$ cat src/rtl/lif_layer.sv
`default_nettype none
// ============================================================================
//  Module      : lif_layer
//  Description : N_CH-channel leaky integrate-and-fire layer. Each channel
//                decays its membrane state by beta, adds its input current
//                with saturation, fires against a shared threshold and then
//                sits out a programmable number of refractory steps.
//                Everything advances only on the 'step' strobe.
//  Revision    : 1.0 - initial release
// ============================================================================
module lif_layer #(
    parameter int N_CH     = 4,
    parameter int W        = 8,
    parameter int BETA_W   = 8,
    parameter int REFRAC_W = 4
) (
    input  logic                clk,
    input  logic                reset,
    input  logic                step,
    input  logic [N_CH*W-1:0]   current,
    input  logic [BETA_W-1:0]   beta,
    input  logic [W-1:0]        threshold,
    input  logic [REFRAC_W-1:0] refrac_cycles,
    input  logic                reset_mode,
    output logic [N_CH*W-1:0]   state,
    output logic [N_CH-1:0]     spike,
    output logic                any_spike,
    output logic [N_CH-1:0]     sat
);

    localparam logic [W-1:0]        c_state_max = '1;
    localparam logic [REFRAC_W-1:0] c_rc_one    = REFRAC_W'(1);

    // Registered per-channel state
    logic [W-1:0]        r_state [N_CH];
    logic [REFRAC_W-1:0] r_rc    [N_CH];
    logic [N_CH-1:0]     r_spike;
    logic [N_CH-1:0]     r_sat;
    logic                r_any_spike;

    // Next-state values, valid whenever step=1
    logic [W-1:0]        w_state_nxt [N_CH];
    logic [REFRAC_W-1:0] w_rc_nxt    [N_CH];
    logic [N_CH-1:0]     w_fire;
    logic [N_CH-1:0]     w_sat_nxt;

    for (genvar i = 0; i < N_CH; i++) begin : g_ch
        logic [W+BETA_W-1:0] w_prod;
        logic [W-1:0]        w_leak;
        logic [W:0]          w_sum;
        logic [W-1:0]        w_sum_sat;
        logic                w_refrac;
        logic                w_ovf;

        // Full-width product; the top W bits are the decayed state and can
        // never exceed the current state because beta < 2^BETA_W.
        assign w_prod    = {{BETA_W{1'b0}}, r_state[i]} * {{W{1'b0}}, beta};
        assign w_leak    = w_prod[W+BETA_W-1:BETA_W];
        assign w_refrac  = (r_rc[i] != '0);

        // One extra bit catches the overflow that drives the sticky sat flag
        assign w_sum     = {1'b0, w_leak} + {1'b0, current[i*W +: W]};
        assign w_ovf     = w_sum[W];
        assign w_sum_sat = w_ovf ? c_state_max : w_sum[W-1:0];

        // A refractory channel only leaks; its current is ignored entirely
        assign w_fire[i] = !w_refrac && (threshold != '0) && (w_sum_sat >= threshold);

        assign w_state_nxt[i] = w_refrac  ? w_leak :
                                w_fire[i] ? (reset_mode ? (w_sum_sat - threshold) : '0) :
                                            w_sum_sat;

        // Counter is loaded only on a fire, so a config change mid-count has no effect
        assign w_rc_nxt[i]    = w_refrac  ? (r_rc[i] - c_rc_one) :
                                w_fire[i] ? refrac_cycles : '0;

        assign w_sat_nxt[i]   = r_sat[i] | (!w_refrac & w_ovf);

        assign state[i*W +: W] = r_state[i];
    end : g_ch

    // Advance all channels on step; otherwise hold state and drop the spike pulse
    always_ff @(posedge clk or posedge reset) begin
        if (reset) begin
            for (int k = 0; k < N_CH; k++) begin
                r_state[k] <= '0;
                r_rc[k]    <= '0;
            end
            r_spike     <= '0;
            r_sat       <= '0;
            r_any_spike <= 1'b0;
        end else if (step) begin
            for (int k = 0; k < N_CH; k++) begin
                r_state[k] <= w_state_nxt[k];
                r_rc[k]    <= w_rc_nxt[k];
            end
            r_spike     <= w_fire;
            r_sat       <= w_sat_nxt;
            r_any_spike <= |w_fire;
        end else begin
            r_spike     <= '0;
            r_any_spike <= 1'b0;
        end
    end

    assign spike     = r_spike;
    assign any_spike = r_any_spike;
    assign sat       = r_sat;

endmodule : lif_layer
`default_nettype wire

$ cat config.mk
export PLATFORM = ihp-sg13g2
export DESIGN_NAME = lif_layer
export DESIGN_NICKNAME = d
export VERILOG_FILES = /design/src/rtl/lif_layer.sv
export SDC_FILE = /design/constraint.sdc
export NUM_CORES = 1
export LEC_CHECK = 0
export BUFFER_PORTS_ARGS = -buffer_cell sg13g2_buf_4
export CAP_MARGIN = 25
export CORE_UTILIZATION = 55
export CTS_CLUSTER_SIZE = 8
export DETAILED_ROUTE_END_ITERATION = 8
export PLACE_DENSITY_LB_ADDON = 0.08
export SLEW_MARGIN = 20
export SYNTH_ARGS = -nofsm -noshare
export SYNTH_HDL_FRONTEND = slang
export SYNTH_SLANG_ARGS = --single-unit
$ cat constraint.sdc
create_clock -name clk -period 7.9 [get_ports clk]
set_clock_uncertainty 0.15 [all_clocks]
set_input_delay 0.395 -clock clk [delete_from_list [all_inputs] [get_ports clk]]
set_output_delay 0.395 -clock clk [all_outputs]
set_load 0.01 [all_outputs]
==> reports/qor.yml, run 1 <==
global_route:
  grt_usage_pct: 12.7
  antenna_found_initial: 0
  grt_pass1_vias: 17836
  grt_max_degree: 17
  gr-total-overflow: 0
  grt_pass1_wl_um: 114000
placement:
  routabilityCongestion: 0.509
  placed_cells: 2810
  place.port_buffers: 96
  dp_hpwl_um: 59600
layout:
  n_antenna_cell: 0
  fin_util_pct: 56.1
  fin_cells: 2834
  layout-drive-gt1-share_pct: 5.54
  areaGrowthSynthToFinish_pct: 0.867
  nets: 2885
run_status:
  violations: "max-fanout violations"
  status: "complete, but fails checks"
job:
  maxCapViolCount: 0
setup_path:
  cpPeakStageDelay_ns: 0.34
  reg2reg_from: "state[26]"
  start_kind: "input pin"
  reg2reg_depth: 30
  required_ns: 7.90
  cp_max_fo: 8
  worstSetupPathType: "in2reg"
  critPathCaptureType: "flip-flop"
  arrival_ns: 5.86
  r2r-end: "state[24]"
  regToRegSetupSlack_ns: 2.30
  critPathMostFrequentCell: "buf_1"
  crit_slowest_cell: "a221oi_1"
sta:
  holdWs_ns: 0.149
  rsz0062_at_grt: "false"
  setup_viol: 0
  fanout_violations: 1
  slew_viol_final: 0
  maxSlewHeadroom_pct: 71.4
  period_share_pct: 74.2
  clock.fmax_mhz: 171
  finalHoldViolations: 0
  finalCriticalPeriod_ns: 5.86
  worstMarginPinSlew_ns: 0.717
  timing.setup.tns_ns: 0
logic_synthesis:
  yosysSeqAreaShare_pct: 9.07
  synth_comb_area_leader: "simple AND/OR/NAND/NOR gates"
  syn_avg_cell_area_sq_um: 10.8
  ys_seq_elements: 57
  yosysMostFrequentCell: "nand2_1"
  synth_cell_types: 40
  synth-xor-area-share_pct: 18.2
  netlist_top_cells_count: "nand2_1 (435), o21ai_1 (307), xnor2_1 (288)"
  ys_top_cells_by_area: "xnor2_1 (14%), nand2_1 (10%), dfrbpq_1 (9.1%)"
  syn_area_sq_mm: 0.0308
  syn_nets: 2909
  synthesis.instances: 2853
  synth_compound_area_share_pct: 24.2
  yosys.area_share.simple_pct: 34.8
  synthMuxAreaShare_pct: 1.60
  ys.flop_type: "dfrbpq_1"
  yosysWarnings: 1
  yosys.area.top_type: "xnor2_1"
  synth_top_area_share_pct: 13.6
clock_tree:
  cts_tree: "done"
  post-cts-setup-buffers: 0
  clock_latency_ns: 0.30
  cts_hold_buf: 0
  post_cts_resized: 0
  clockBufferDepth: 2
  cts-htree-levels: 4
  cts_root_buffer: "buf_8"
  cts_sinks: 57
  clkTransAtPathRegs_ns: 0.03
  numCtsBuffers: 17
drt:
  ant_nets: 0
  dr.first_iter.drc_count: 1244
  route.vias.total: 19189
  wl_um: 72400
  viasPerCell: 6.77
  drc: 0
  wire_per_inst_um: 25.5
  first_pass_iters: 5
min_path:
  min_to: "r_rc[7]"
  hold_class: "in2reg"
  holdPathStages: 3
  hp-start: "refrac_cycles[3]"
floorplan:
  dieArea_sq_mm: 0.0737
  ios: 97
  die_h_um: 272
  start_util_pct: 55.6
  taps: 0
  fp-row-count: 62
  coreArea_sq_mm: 0.0553
  die_w_um: 272
## worst max path at each step
stage,startpoint,end
4_1_cts,beta[5],state[22]
6_report,beta[5],state[22]
5_1_grt,beta[5],state[22]
3_5_place_dp,beta[5],state[22]
3_3_place_gp,beta[5],state[22]
2_1_floorplan,beta[4],state[16]
## critical path, delay by kind of cell
family | cells | cell delay (ns)
AOI/OAI and AO/OA | 14 | 2.40
buffers and inverters | 7 | 1.20
and+or+nand+nor | 8 | 1.02
xor gates and xnor gates | 3 | 0.66
muxes | 1 | 0.20
## layout make-up
| class | count | area, sq um |
|---|---|---|
| clock buffer | 17 | 749 |
| clock inverter | 7 | 38.1 |
| fill | 3387 | 24300 |
| inverter | 106 | 581 |
| multi-input combinational | 2378 | 24200 |
| sequential | 57 | 2790 |
| timing repair buffer | 269 | 2650 |
## sequential cells by signal, summed over array words and instances (netlist names)
name       flops
r_rc          16
any_spike      1
sat            4
state         32
spike          4
## kinds of logic after synthesis
group,after synthesis
compound gates,730
xor+xnor,385
buf+inv,418
flops,57
mux,27
simple gates,1236
## per-layer routing
layer / GRT usage, % / routed length (um)
Metal2: 30.8 / 35600
Metal3: 20.6 / 32700
Metal4: 0.262 / 4000
Metal5: 0 / 89
## per-stage QoR
stage / cell area, sq um / setup slack, ns
2_1_floorplan: 30800 / 3.41
5_1_grt: 31000 / 1.47
3_3_place_gp: 30300 / 2.06
3_5_place_dp: 30300 / 1.83
6_report: 31000 / 2.04
4_1_cts: 31000 / 2.12
## layout by cell type, fill, tap and decap left out
master / Yosys / layout
nor2_2: 8 / 8
a22oi_1: 90 / 90
nor3_1: 69 / 69
nand4_1: 54 / 54
nor3_2: 9 / 9
a221oi_1: 61 / 61
xnor2_1: 288 / 288
inv_2: 2 / 2
o21ai_1: 307 / 307
nand2b_2: 1 / 1
or2_1: 82 / 82
xor2_1: 97 / 97
nand3_1: 93 / 93
a21oi_2: 8 / 8
or4_1: 8 / 8
buf_16: 3 / 16
and2_1: 92 / 92
a21oi_1: 186 / 186
nor4_1: 13 / 13
buf_4: 33 / 96
dfrbpq_1: 57 / 57
nor2_1: 187 / 187
a21o_2: 1 / 1
and3_2: 3 / 3
and4_1: 13 / 13
nor4_2: 3 / 3
nand3b_1: 21 / 21
or3_1: 22 / 22
buf_8: 26 / 1
nand2b_1: 49 / 49
and3_1: 22 / 22
mux2_2: 2 / 2
nor2b_1: 45 / 45
nand2_1: 435 / 435
mux2_1: 25 / 25
buf_1: 180 / 173
nand2_2: 7 / 7
inv_1: 104 / 111
a21o_1: 77 / 77
Power of run 1 is not shown: default switching activity piles up to over one toggle a cycle in this logic, so the estimate is an artifact.
==> inputs of run 2 (changes only) <==
--- a/config.mk
+++ b/config.mk
@@ -5,6 +5,7 @@
 export SDC_FILE = /design/constraint.sdc
 export NUM_CORES = 1
 export LEC_CHECK = 0
+export ABC_AREA = 1
 export BUFFER_PORTS_ARGS = -buffer_cell sg13g2_buf_4
 export CAP_MARGIN = 25
 export CORE_UTILIZATION = 55
==> constraint.sdc (replaced) <==
create_clock -name clk -period 5.75 [get_ports clk]
set_clock_uncertainty 0.15 [all_clocks]
set_input_delay 0.2875 -clock clk [delete_from_list [all_inputs] [get_ports clk]]
set_output_delay 0.2875 -clock clk [all_outputs]
set_load 0.01 [all_outputs]
==> reports/qor.yml, run 2 <==
run_status:
  status: "complete, but fails checks"
  violations: "max-fanout violations"
clock_tree:
  cts_tree: "done"
  cts_hold_buf: 0
  cts_root_buffer: "buf_8"
  clockBufferDepth: 2
  clkTransAtPathRegs_ns: 0.03
  clock_latency_ns: 0.30
  cts-htree-levels: 4
  numCtsBuffers: 17
  cts_sinks: 57
layout:
  nets: 2586
  n_antenna_cell: 0
  nFillCells: 2755
  ff_latch_area_sq_mm: 0.00279
  fin_util_pct: 58.6
  final_common_cell: "nand2_1"
  layout-drive-gt1-share_pct: 12.3
  areaGrowthSynthToFinish_pct: 5.36
  final_cell_mix: "nand2_1 (621), inv_1 (255), xnor2_1 (245)"
  fin_cells: 2535
  multiInputGateArea_sq_mm: 0.0193
  largest_register_ffs: 32
floorplan:
  die_w_um: 249
  coreArea_sq_mm: 0.0451
  start_util_pct: 55.6
  taps: 0
  ios: 97
  die_h_um: 249
  dieArea_sq_mm: 0.0618
  fp-row-count: 56
setup_path:
  critPathCaptureType: "flip-flop"
  critPathMostFrequentCell: "nand2_2"
  crit_slowest_cell: "dfrbpq_1"
  start_kind: "flip-flop"
  arrival_ns: 5.30
  cpPeakStageDelay_ns: 0.32
  worstSetupPathType: "reg2reg"
  cp_max_fo: 8
  required_ns: 5.78
global_route:
  grt_pass1_wl_um: 86200
  grt_usage_pct: 11.6
  gr-total-overflow: 0
  grt_max_degree: 17
  antenna_found_initial: 0
  grt_pass1_vias: 13866
logic_synthesis:
  ys_seq_elements: 57
  synth_cell_types: 33
  yosysWarnings: 1
  synth_top_area_share_pct: 18.0
  synthesis.instances: 2415
  netlist_top_cells_count: "nand2_1 (621), inv_1 (248), xnor2_1 (245)"
  ys.flop_type: "dfrbpq_1"
  syn_area_sq_mm: 0.0251
  yosysMostFrequentCell: "nand2_1"
  syn_avg_cell_area_sq_um: 10.4
  yosys.area.top_type: "nand2_1"
  syn_nets: 2471
  yosysSeqAreaShare_pct: 11.1
  ys_top_cells_by_area: "nand2_1 (18%), xnor2_1 (14%), dfrbpq_1 (11%)"
sta:
  setup_viol: 0
  clock.fmax_mhz: 190
  fanout_violations: 1
  slew_viol_final: 0
  period_share_pct: 91.5
  timing.setup.tns_ns: 0
  rsz0062_at_grt: "false"
  finalCriticalPeriod_ns: 5.26
  worstMarginPinSlew_ns: 0.855
  finalHoldViolations: 0
  maxSlewHeadroom_pct: 65.9
placement:
  place.port_buffers: 96
  placed_cells: 2508
  dp_hpwl_um: 46500
  routabilityCongestion: 0.549
drt:
  top_layer: "Metal5"
  wire_per_inst_um: 21.4
  viasPerCell: 5.74
  dr_wl_metal4_um: 2420
  wl_um: 54200
  ant_nets: 0
  first_pass_iters: 5
  wl_metal2_um: 29500
  route.vias.total: 14546
  drc: 0
  wl_metal3_um: 22300
  dr.first_iter.drc_count: 914
min_path:
  hold_class: "in2reg"
job:
  maxCapViolCount: 0
run 2: cell count changes in the layout (fill, tap and decap cells not counted), sizes merged, moves of 43 or more:
cell    change
and2       -70
a22oi      -77
nor3       -66
o21ai     -220
nand3      +78
a21o       -66
or2        -66
inv       +149
nand2     +326
xnor2      -43
buf        -72
a221oi     -61
nand4      -48
run 2: critical path: cells and delay by family (launching register included):
family / cells / cell delay, ns
flip-flops: 1 / 0.32
buffers and inverters: 4 / 0.65
AO/OA/AOI/OAI: 4 / 0.53
XOR/XNOR: 6 / 1.02
AND/OR/NAND/NOR: 30 / 2.48
run 2: final timing paths:
| check | from | endpoint | slack (ns) | depth (start not counted) |
|---|---|---|---|---|
| hold / removal | refrac_cycles[2] | r_rc[2] | 0.13 | 3 |
| max in group asynchronous | reset | state[28] | 4.49 | 5 |
| min in group asynchronous | reset | sat[1] | 0.17 | 2 |
| hold reg to reg | sat[0] | sat[0] | 0.14 | 2 |
| setup reg to reg | state[10] | state[8] | 0.49 | 44 |
| setup / recovery | state[10] | state[8] | 0.49 | 44 |
run 2: metal layers:
layer	global-route usage, %	vias up
Metal5	0	-
Metal4	0.402	15
Metal3	17.4	430
Metal2	29.7	6366
Metal1	-	7735
run 2: area by class of cell:
class	instances	share of cell area, %
multi-input combinational	2002	73.0
inverter	255	5.30
sequential	57	10.6
clock inverter	7	0.144
timing repair buffer	197	8.13
clock buffer	17	2.83
run 2: per-stage QoR:
step	setup slack, ns	hold WS [ns]	instance area [sq um]
4_1_cts	0.575	0.115	26400
5_1_grt	0.0145	0.125	26400
6_report	0.486	0.128	26400
2_1_floorplan	1.64	0.131	25100
3_5_place_dp	0.339	0.129	25600
3_3_place_gp	0.553	0.132	25600
run 2: logic make-up (layout without fill, tap and decap cells):
kind of cell	count (synthesis)	count (layout)	synth area share, %
compound gates	277	277	10.7
simple gates	1355	1355	44.8
flops	57	57	11.1
xor+xnor	370	370	21.4
buf+inv	356	476	11.9
run 2: what timing repair did:
action,in CTS,in global routing
endpoints found under the setup margin,0,16
resized for setup,0,2
setup buffers,0,3
Power of run 2 is left out for the same reason.
==> inputs of run 3 (changes only) <==
--- a/config.mk
+++ b/config.mk
@@ -8,7 +8,7 @@
 export ABC_AREA = 1
 export BUFFER_PORTS_ARGS = -buffer_cell sg13g2_buf_4
 export CAP_MARGIN = 25
-export CORE_UTILIZATION = 55
+export CORE_UTILIZATION = 58
 export CTS_CLUSTER_SIZE = 8
 export DETAILED_ROUTE_END_ITERATION = 8
 export PLACE_DENSITY_LB_ADDON = 0.08
==> reports/qor.yml, run 3 (synthesized netlist as in run 2, its figures left out) <==
clock_tree:
  clock_latency_ns: 0.30
  cts_root_buffer: "buf_8"
  cts_tree: "done"
  cts_hold_buf: 0
  clkTransAtPathRegs_ns: 0.03
  cts_sinks: 57
  clockBufferDepth: 2
  cts-htree-levels: 4
  numCtsBuffers: 17
sta:
  finalHoldViolations: 0
  finalCriticalPeriod_ns: 5.19
  holdWs_ns: 0.0349
  timing.setup.tns_ns: 0
  worstMarginPinSlew_ns: 0.710
  period_share_pct: 90.2
  fanout_violations: 1
  maxSlewHeadroom_pct: 71.7
  setup_viol: 0
  slew_viol_final: 0
  rsz0062_at_grt: "true"
  clock.fmax_mhz: 193
global_route:
  gr-total-overflow: 0
  grt_usage_pct: 12.0
  grt_pass1_vias: 13887
  grt_pass1_wl_um: 85600
  grt_max_degree: 17
  antenna_found_initial: 0
drt:
  dr.first_iter.drc_count: 952
  top_layer: "Metal5"
  wire_per_inst_um: 21.2
  route.vias.total: 14617
  dr_wl_metal4_um: 2830
  drc: 0
  wl_metal2_um: 29400
  first_pass_iters: 5
  ant_nets: 0
  wl_metal3_um: 21400
  wl_um: 53600
  viasPerCell: 5.77
setup_path:
  cpPeakStageDelay_ns: 0.23
  reg2reg_depth: 44
  start_kind: "flip-flop"
  cp_max_fo: 8
  worstSetupPathType: "reg2reg"
  arrival_ns: 5.22
  r2r-end: "state[8]"
  crit_slowest_cell: "dfrbpq_1"
  reg2reg_from: "state[10]"
  critPathCaptureType: "flip-flop"
  critPathMostFrequentCell: "nand2_2"
  regToRegSetupSlack_ns: 0.56
  required_ns: 5.78
job:
  maxCapViolCount: 0
min_path:
  min_to: "any_spike"
  holdPathStages: 2
  hold_class: "in2reg"
  hp-start: "step"
layout:
  nets: 2586
  layout-drive-gt1-share_pct: 12.3
  final_cell_mix: "nand2_1 (621), inv_1 (255), xnor2_1 (245)"
  largest_register_ffs: 32
  n_antenna_cell: 0
  final_common_cell: "nand2_1"
  areaGrowthSynthToFinish_pct: 5.31
  nFillCells: 2479
  final_area_sq_mm: 0.0264
placement:
  placed_cell_area_sq_mm: 0.0256
  routabilityCongestion: 0.528
  place.port_buffers: 96
  dp_hpwl_um: 46100
run_status:
  violations: "max-fanout violations"
  status: "complete, but fails checks"
floorplan:
  taps: 0
  start_util_pct: 59.3
  dieArea_sq_mm: 0.0590
  coreArea_sq_mm: 0.0423
  die_w_um: 243
  fp-row-count: 54
  die_h_um: 243
  ios: 97
==> run 3: cell count changes in the layout (fill, tap and decap cells not counted) <==
cell,before,now
buf_2,3,5
buf_1,97,96
buf_8,2,1
==> run 3: layout make-up <==
cell class / instances / area [sq um] / share of cell area [%]
inverter: 255 / 1400 / 5.30
clock buffer: 17 / 749 / 2.84
clock inverter: 7 / 38.1 / 0.144
sequential: 57 / 2790 / 10.6
timing repair buffer: 197 / 2140 / 8.08
multi-input combinational: 2002 / 19300 / 73.1
==> run 3: worst max-delay path by stage <==
stage,end,start,cells past startpoint
floorplan,state[27],beta[4],45
finish,state[8],state[10],44
global placement,state[8],beta[6],45
detailed placement,state[27],beta[4],52
global route,state[8],state[11],44
CTS,state[8],state[10],44
==> run 3: timing repair <==
action                     CTS  global route
setup buffers                0             3
setup endpoints to repair    0            15
resized for setup            0             3
==> run 3: critical path, delay by kind of cell (launching register included) <==
kind                   cells  cell delay, ns
flip-flops                 1            0.23
AO/OA/AOI/OAI              2            0.30
AND/OR/NAND/NOR           29            2.22
buffers and inverters      4            0.69
XOR/XNOR                   9            1.47
==> run 3: metrics by stage <==
step	cells	setup slack, ns	utilization (%)
after floorplan	2415	1.64	-
after global placement	2508	0.502	60.5
after detailed placement	2508	0.345	60.5
after CTS	2532	0.532	62.4
after global routing	2535	-0.0279	62.4
final	2535	0.561	62.4
==> run 3: metal layers <==
layer / up-vias / track usage, %
Metal5: - / 0
Metal4: 5 / 0.754
Metal3: 444 / 17.6
Metal2: 6441 / 31.3
Metal1: 7727 / -
Power of run 3 is left out for the same reason.
